===== config.mk =====
export PLATFORM = asap7
export DESIGN_NAME = fetch_unit
export DESIGN_NICKNAME = d
export VERILOG_FILES = /design/src/rtl/fetch_unit.sv
export SDC_FILE = /design/constraint.sdc
export NUM_CORES = 1
export LEC_CHECK = 0
export ABC_CLOCK_PERIOD_IN_PS = 450
export BUFFER_PORTS_ARGS = -buffer_cell BUFx2_ASAP7_75t_R
export CAP_MARGIN = 10
export CELL_PAD_IN_SITES_DETAIL_PLACEMENT = 2
export CELL_PAD_IN_SITES_GLOBAL_PLACEMENT = 2
export CORE_UTILIZATION = 25
export CORNER = WC
export CTS_BUF_LIST = BUFx16f_ASAP7_75t_R
export DETAILED_ROUTE_END_ITERATION = 12
export GPL_TIMING_DRIVEN = 1
export PLACE_DENSITY = 0.9
export SYNTH_ARGS = -nofsm -noshare
export SYNTH_HDL_FRONTEND = slang
export SYNTH_SLANG_ARGS = --single-unit

===== constraint.sdc =====
# times in ps, capacitances in fF
create_clock -name clk_i -period 450 [get_ports clk_i]
set_input_delay 90 -clock clk_i [delete_from_list [all_inputs] [get_ports clk_i]]
set_output_delay 90 -clock clk_i [all_outputs]
set_load 5 [all_outputs]

===== src/rtl/fetch_unit.sv =====
`default_nettype none
// ============================================================================
// Module      : fetch_unit
// Description : Fetch-stage front end with one outstanding imem request, a
//               stall-holding instruction buffer and redirect kill handling.
//               Optional perf counters enabled by `define FETCH_PERF_EN.
// Revision    : 1.0 - initial release
// ============================================================================
module fetch_unit #(
    parameter int                  PC_WIDTH    = 32,
    parameter int                  INSTR_WIDTH = 32,
    parameter logic [PC_WIDTH-1:0] RESET_PC    = '0
) (
    input  logic                   clk_i,
    input  logic                   rst_i,
    input  logic                   F_stall_i,
    input  logic                   redirect_i,
    input  logic [PC_WIDTH-1:0]    redirect_pc_i,
    output logic                   imem_req_o,
    output logic [PC_WIDTH-1:0]    imem_addr_o,
    input  logic                   imem_ready_i,
    input  logic                   imem_rvalid_i,
    input  logic [INSTR_WIDTH-1:0] imem_rdata_i,
    output logic [INSTR_WIDTH-1:0] instr_o,
    output logic [PC_WIDTH-1:0]    F_PC_o,
    output logic                   fetch_wait_o,
    output logic [31:0]            perf_fetched_o,
    output logic [31:0]            perf_wait_o
);

    typedef enum logic [1:0] {
        S_REQ   = 2'd0,
        S_WAIT  = 2'd1,
        S_HOLD  = 2'd2,
        S_DRAIN = 2'd3
    } state_t;

    localparam logic [PC_WIDTH-1:0] c_PC_STEP = PC_WIDTH'(4);

    state_t                 r_state;
    state_t                 w_state_nxt;
    logic [PC_WIDTH-1:0]    r_pc;
    logic [PC_WIDTH-1:0]    w_pc_nxt;
    logic [INSTR_WIDTH-1:0] r_instr;
    logic [INSTR_WIDTH-1:0] w_instr_nxt;
    logic                   r_valid;
    logic                   w_valid_nxt;
    logic                   w_consume;
    logic [PC_WIDTH-1:0]    w_redirect_pc;
    logic                   w_unused_ok;

    assign w_redirect_pc = {redirect_pc_i[PC_WIDTH-1:2], 2'b00};
    assign w_unused_ok   = &{1'b0, redirect_pc_i[1:0]};
    assign w_consume     = (r_state == S_HOLD) & ~F_stall_i & ~redirect_i;

    always_ff @(posedge clk_i) begin
        if (rst_i) begin
            r_state <= S_REQ;
            r_pc    <= RESET_PC;
            r_instr <= '0;
            r_valid <= 1'b0;
        end else begin
            r_state <= w_state_nxt;
            r_pc    <= w_pc_nxt;
            r_instr <= w_instr_nxt;
            r_valid <= w_valid_nxt;
        end
    end

    always_comb begin
        w_state_nxt = r_state;
        w_pc_nxt    = r_pc;
        w_instr_nxt = r_instr;
        w_valid_nxt = r_valid;
        if (redirect_i) begin
            w_pc_nxt    = w_redirect_pc;
            w_valid_nxt = 1'b0;
            // Any request already accepted must have its response drained.
            // A response arriving in the redirect cycle itself closes it out.
            case (r_state)
                S_REQ:   w_state_nxt = imem_ready_i  ? S_DRAIN : S_REQ;
                S_WAIT:  w_state_nxt = imem_rvalid_i ? S_REQ   : S_DRAIN;
                S_HOLD:  w_state_nxt = S_REQ;
                S_DRAIN: w_state_nxt = imem_rvalid_i ? S_REQ   : S_DRAIN;
                default: w_state_nxt = S_REQ;
            endcase
        end else begin
            case (r_state)
                S_REQ: begin
                    if (imem_ready_i) begin
                        w_state_nxt = S_WAIT;
                    end
                end
                S_WAIT: begin
                    if (imem_rvalid_i) begin
                        w_instr_nxt = imem_rdata_i;
                        w_valid_nxt = 1'b1;
                        w_state_nxt = S_HOLD;
                    end
                end
                S_HOLD: begin
                    if (w_consume) begin
                        w_pc_nxt    = r_pc + c_PC_STEP;
                        w_valid_nxt = 1'b0;
                        w_state_nxt = S_REQ;
                    end
                end
                S_DRAIN: begin
                    if (imem_rvalid_i) begin
                        w_state_nxt = S_REQ;
                    end
                end
                default: w_state_nxt = S_REQ;
            endcase
        end
    end

    assign imem_req_o   = (r_state == S_REQ) & ~rst_i;
    assign imem_addr_o  = r_pc;
    assign instr_o      = r_valid ? r_instr : '0;
    assign F_PC_o       = r_valid ? r_pc : '0;
    assign fetch_wait_o = ~r_valid;

`ifdef FETCH_PERF_EN
    logic [31:0] r_perf_fetched;
    logic [31:0] r_perf_wait;

    always_ff @(posedge clk_i) begin
        if (rst_i) begin
            r_perf_fetched <= '0;
            r_perf_wait    <= '0;
        end else begin
            if (w_consume) begin
                r_perf_fetched <= r_perf_fetched + 32'd1;
            end
            if (!r_valid) begin
                r_perf_wait <= r_perf_wait + 32'd1;
            end
        end
    end

    assign perf_fetched_o = r_perf_fetched;
    assign perf_wait_o    = r_perf_wait;
`else
    assign perf_fetched_o = '0;
    assign perf_wait_o    = '0;
`endif

endmodule
`default_nettype wire


; ---- Word-level counts from Yosys, hierarchy flattened
; Cells that the tools add are included.
[classes]
muxes = 17
eq_ne = 9
div_mod_pow = 0
bitwise_logic = 7
n_lt_le_gt_ge = 0
shifts = 0
n_addsub = 1
mul = 0
n_reduce_logical = 11
[op_table]
columns = operator, count
row1 = 2-to-1 mux 32 bit, 5
row2 = "adder 32 x 3 -> 32 bit, second input constant", 1
row3 = 2-to-1 mux 2 bit, 7
row4 = "!= test 3 bit, second input constant", 4
row5 = one-hot mux 2 bit (4 select lines), 1
row6 = one-hot mux 2 bit (3 select lines), 1
row7 = AND reduction 3 bit, 2
row8 = nonzero test 2 bit, 3
row9 = "== test 2 bit, second input constant", 2
row10 = "!= test 2 bit, second input constant", 2
row11 = inverter 1 bit, 4
row12 = AND reduction 2 bit, 2
row13 = AND reduction 4 bit, 1
row14 = OR reduction 2 bit, 2
row15 = AND 1 bit, 3
row16 = "== test 2 x 1 -> 1 bit, second input constant", 1
row17 = zero test 2 bit, 1
row18 = 2-to-1 mux 1 bit, 2
row19 = one-hot mux 1 bit (2 select lines), 1
[word_totals]
memories = 0
latchBits = 0
rom_bits = 0
ramBits = 0
out_inout_bits = 162
in_bits = 70
word_cells = 50
ff_bits = 67

; ---- Longest topological paths before layout
[depth]
depth_word = 6
depth_mapped = 8
depth_no_buf = 5

; ---- Worst setup path before layout
; No wires, ideal clock.
[synth_timing]
path_type = register -> register
start = register r_pc[2], in the netlist imem_addr_o[2]
end = register r_pc[16], in the netlist imem_addr_o[16]
path_stages_with_launch = 9
setup_slack_ps = 5.9
n_path_buf = 3
synth_period_minus_slack_ps = 444.1
setup_time_ps = 27.6
required_ps = 422.4
t_arrival_ps = 416.6
path_cell_list = DFFHQNx1 -> OR4x1 -> BUFx6f -> OR4x1 -> BUFx6f -> OR3x1 -> NAND2x1 -> AO32x1 -> BUFx2
[synth_via]
elab_chain_cells = 4
[synth_lines]
columns = item, line
row1 = start: declaration, 42  ; logic [PC_WIDTH-1:0] r_pc;
row2 = start signal: assignment, 64  ; r_pc <= w_pc_nxt;
row3 = adder 32 x 3 -> 32 bit, 103  ; w_pc_nxt = r_pc + c_PC_STEP;
row4 = 2-to-1 mux 32 bit, 102  ; if (w_consume) begin
row5 = 2-to-1 mux 32 bit, 88  ; case (r_state)
row6 = 2-to-1 mux 32 bit, 75  ; if (redirect_i) begin
; Every way passes these cells. The select of a mux whose other input is x is not followed.
; A chain may end at the register's enable or synchronous reset.

; ---- Worst setup path in the final report
[layout_timing]
start = register r_valid
end = output port instr_o[1]
[layout_via]
elab_chain_cells = 1
[layout_lines]
columns = item, line
row1 = start: declaration, 46  ; logic r_valid;
row2 = start signal: assignment, 66  ; r_valid <= w_valid_nxt;
row3 = 2-to-1 mux 32 bit, 120  ; assign instr_o = r_valid ? r_instr : '0;
row4 = end: declaration, 24  ; output logic [INSTR_WIDTH-1:0] instr_o,
; Every way passes these cells.

==> summary.md <==
| Metric | Value |
|---|---|
| Crit path required time | `360 ps` |
| CTS sink cnt | `65` |
| Post CTS Setup Buffer Count | `0` |
| Pwr Density | `5198 nW/um^2` |
| Yosys warnings | `1` |
| Final Power | `~0.40 mW` |
| TNS Setup | `0 ps` |
| Actual slew at the worst max-slew pin | `157.2 ps` |
| Synthesized area per cell | `around 0.11 sq um` |
| Nets@finish | `780` |
| Compound-Gate Fraction of Synth Area | `17.00%` |
| # IOs | `232` |
| CTS tree | `done` |
| Area of the die | `321.5 sq um` |
| WHS Path Cells | `3` |
| Hold WS | `62.20 ps` |
| Worst Reg-to-Reg Cells | `5` |
| Fmax | `2.338 GHz` |
| Crit path from | `r_valid` |
| First-pass GRT wire length | `2.859 mm` |
| WL final | `1.903 mm` |
| Peak supply drop | `0.002043 V` |
| Vias post-DR | `5241` |
| Final Hold Viols | `0` |
| Site Rows | `slightly below 60` |
| Fraction of layout cells with a size suffix above 1 | `42.38%` |
| Cell Area, Placed | `73.96 sq um` |
| FF+latch count, synth | `65` |
| Router iterations before antenna repair | `3` |
| Clk pin slew, worst setup/hold paths | `roughly 14 ps` |
| GRT Overall Usage | `7.013%` |
| Largest family of logic cells by synthesized area | `simple AND/OR/NAND/NOR gates` |
| Worst-path fanout max | `41` |
| Post_cts resized | `0` |
| Initial core utilization | `25.52%` |
| H-tree Lvls | `3` |
| Chip width | `between 15 and 20 um` |
| Via count of the first global-routing pass | `5464` |
| # hold bufs at CTS | `0` |
| Max_cap viols | `0` |
| Synth Cell Area | `around 63 sq um` |
| Worst Hold Class | `in2reg` |
| Placeable Area | `~250 sq um` |
| Clock Root Buffer | `BUFx16f` |
| Final setup viols | `0` |
| RR Endpoint | `imem_addr_o[28]` |
| Slew headroom | `50.86%` |
| P_leak | `989.9 nW` |
| Cts bufs inserted | `9` |
| Routability cong. | `approximately 0.54` |
| Clock Skew | `4.499 ps` |
| Number of diodes | `0` |
| Mean routed wirelength per cell | `2.290 um` |
| Final Critical Period | `~430 ps` |
| Startpoint Class | `register` |
| Hold worst-path end | `imem_addr_o[5]` |
| Worst Setup Path Type | `reg2out` |
| Reg-to-reg slack, setup | `33 ps` |
| Clk buf depth | `2` |
| Sequential fraction of the synthesis area | `29.87%` |
| Worst-path cell chain | `BUFx6f -> NOR2x1 -> BUFx2` |
| Hold Path Origin | `redirect_pc_i[5]` |
| Final Util | `31.07%` |
| Vias per cell | `6.307` |
| Slowest-stage cell, CP | `DFFHQNx3` |
| Reg2Reg Launch Point | `imem_addr_o[13]` |
| WP data arrival | `338 ps` |
| Die height | `17.93 um` |
| Critical Path End Type | `output port` |
| Layout area overhead | `21.74%` |
| Remaining DRCs | `0` |
| Pins Over Slew Limit | `0` |
| Critical Path Max Stage Delay | `94 ps` |
| IO Port Bufs | `161` |
| RSZ-0062 raised after global routing | `no` |
| Cell count after synthesis | `between 500 and 600` |
| Post-route ant nets | `0` |
| XOR/XNOR Fraction of Synth Area | `2.091%` |
| Iter 0 DRT Violations | `121` |
| Simple-Gate Fraction of Synth Area | `~31%` |
| Detail Placement HPWL | `1.518 mm` |
| Synth cell types | `31` |
| GRT overflow | `0` |
| Status | `finished, final reports clean` |
| Post-synthesis adder-cell area fraction | `0%` |
| Worst skew pair latency | `65 ps` |
| Final period util | `95.05%` |
| Design area | `just under 80 sq um` |
| Largest net degree at the start of global routing | `42` |
[cells in the final DEF (no fill, tap or decap), types with 2 or more instances in the layout]
cell      instances
NOR3x1            2
INVx1            36
INVx2             6
BUFx16f           9
NAND2x1          41
OR3x1            26
AO32x1            8
AND3x1           26
OR5x1             4
OR4x1            16
BUFx3             5
DFFHQNx1         64
OA21x2           17
XNOR2x2           5
BUFx2           197
OR2x2            11
TIELOx1          68
AND4x1            4
OA211x2          36
AND2x2           11
OAI21x1           6
XNOR2x1           3
AOI21x1           6
AO21x1           21
NOR2x1           77
[state kept, by name (all words and copies together), names as in the netlist]
name	count
r_instr	32
r_valid	1
r_state	2
imem_addr_o	30
[worst max path at each step]
stage	depth (start not counted)	slack (ps)	to
detailed placement	5	38	r_instr[10]
global placement	6	42	imem_addr_o[6]
finish	3	22	instr_o[1]
global route	3	8	instr_o[8]
CTS	3	20	instr_o[12]
floorplan	8	6	imem_addr_o[16]
[report_power, final]
group / switching [mW] / internal (mW)
logic: 0.0501 / 0.0290
clock network: 0.0618 / 0.110
registers: 0.00494 / 0.145
[cells by family (layout without fill, tap and decap cells)]
logic type | after synthesis | count (layout)
simple gates | 220 | 220
buf+inv | 181 | 256
other cells | 1 | 68
compound gates | 98 | 98
xor+xnor | 8 | 8
flops | 65 | 65
[layout make-up]
type | instances | area (sq um)
tie cells | 68 | 2.974
flip-flops and latches | 65 | 18.98
clock buffers | 9 | 2.887
clock inverters | 7 | 0.3937
repair buffers | 204 | 15.06
fillers | 1486 | 171.4
well taps | 116 | 3.383
multi-input cells | 326 | 31.96
inverters | 36 | 1.604
[critical path: cells and delay by family (launching register included)]
kind | cells | cell delay [ps]
simple gates | 1 | 41
buf+inv | 2 | 122
flops | 1 | 94
[through the flow]
stage               std cells  setup slack [ps]
detailed placement        815             37.95
global placement          815             41.86
global route              831             7.994
finish                    831             22.28
CTS                       831             19.51
floorplan                 640             5.890
[synth_stat cells (all sizes together)]
| master | count | area [sq um] |
|---|---|---|
| OA211 | 36 | 4.199 |
| TIELO | 1 | 0.04374 |
| BUF | 145 | 10.91 |
| AND5 | 1 | 0.1166 |
| XNOR2 | 8 | 1.327 |
| OA21 | 17 | 1.735 |
| AND4 | 4 | 0.4082 |
| AO32 | 8 | 0.9331 |
| AO21 | 21 | 1.837 |
| AND3 | 26 | 2.274 |
| INV | 36 | 1.589 |
| NOR2 | 77 | 6.736 |
| OA221 | 1 | 0.2333 |
| DFFHQN | 65 | 18.95 |
| AND2 | 11 | 0.9623 |
| AOI21 | 6 | 0.6998 |
| NOR3 | 2 | 0.3208 |
| OR4 | 16 | 1.633 |
| AO22 | 1 | 0.1312 |
| AO221 | 1 | 0.1458 |
| OR3 | 27 | 2.377 |
| OR5 | 4 | 0.4666 |
| OR2 | 11 | 0.9623 |
| OAI21 | 6 | 0.6998 |
| NAND2 | 41 | 3.587 |
| AOI211 | 1 | 0.1750 |
[routing by layer]
layer  routed length (um)  GRT usage [%]
M2                    696          13.81
M3                    856          13.40
M4                    203          3.785
M5                    147          3.611
M6                      0              0
M7                      0              0
No activity file was read; power rests on OpenSTA's default activity.
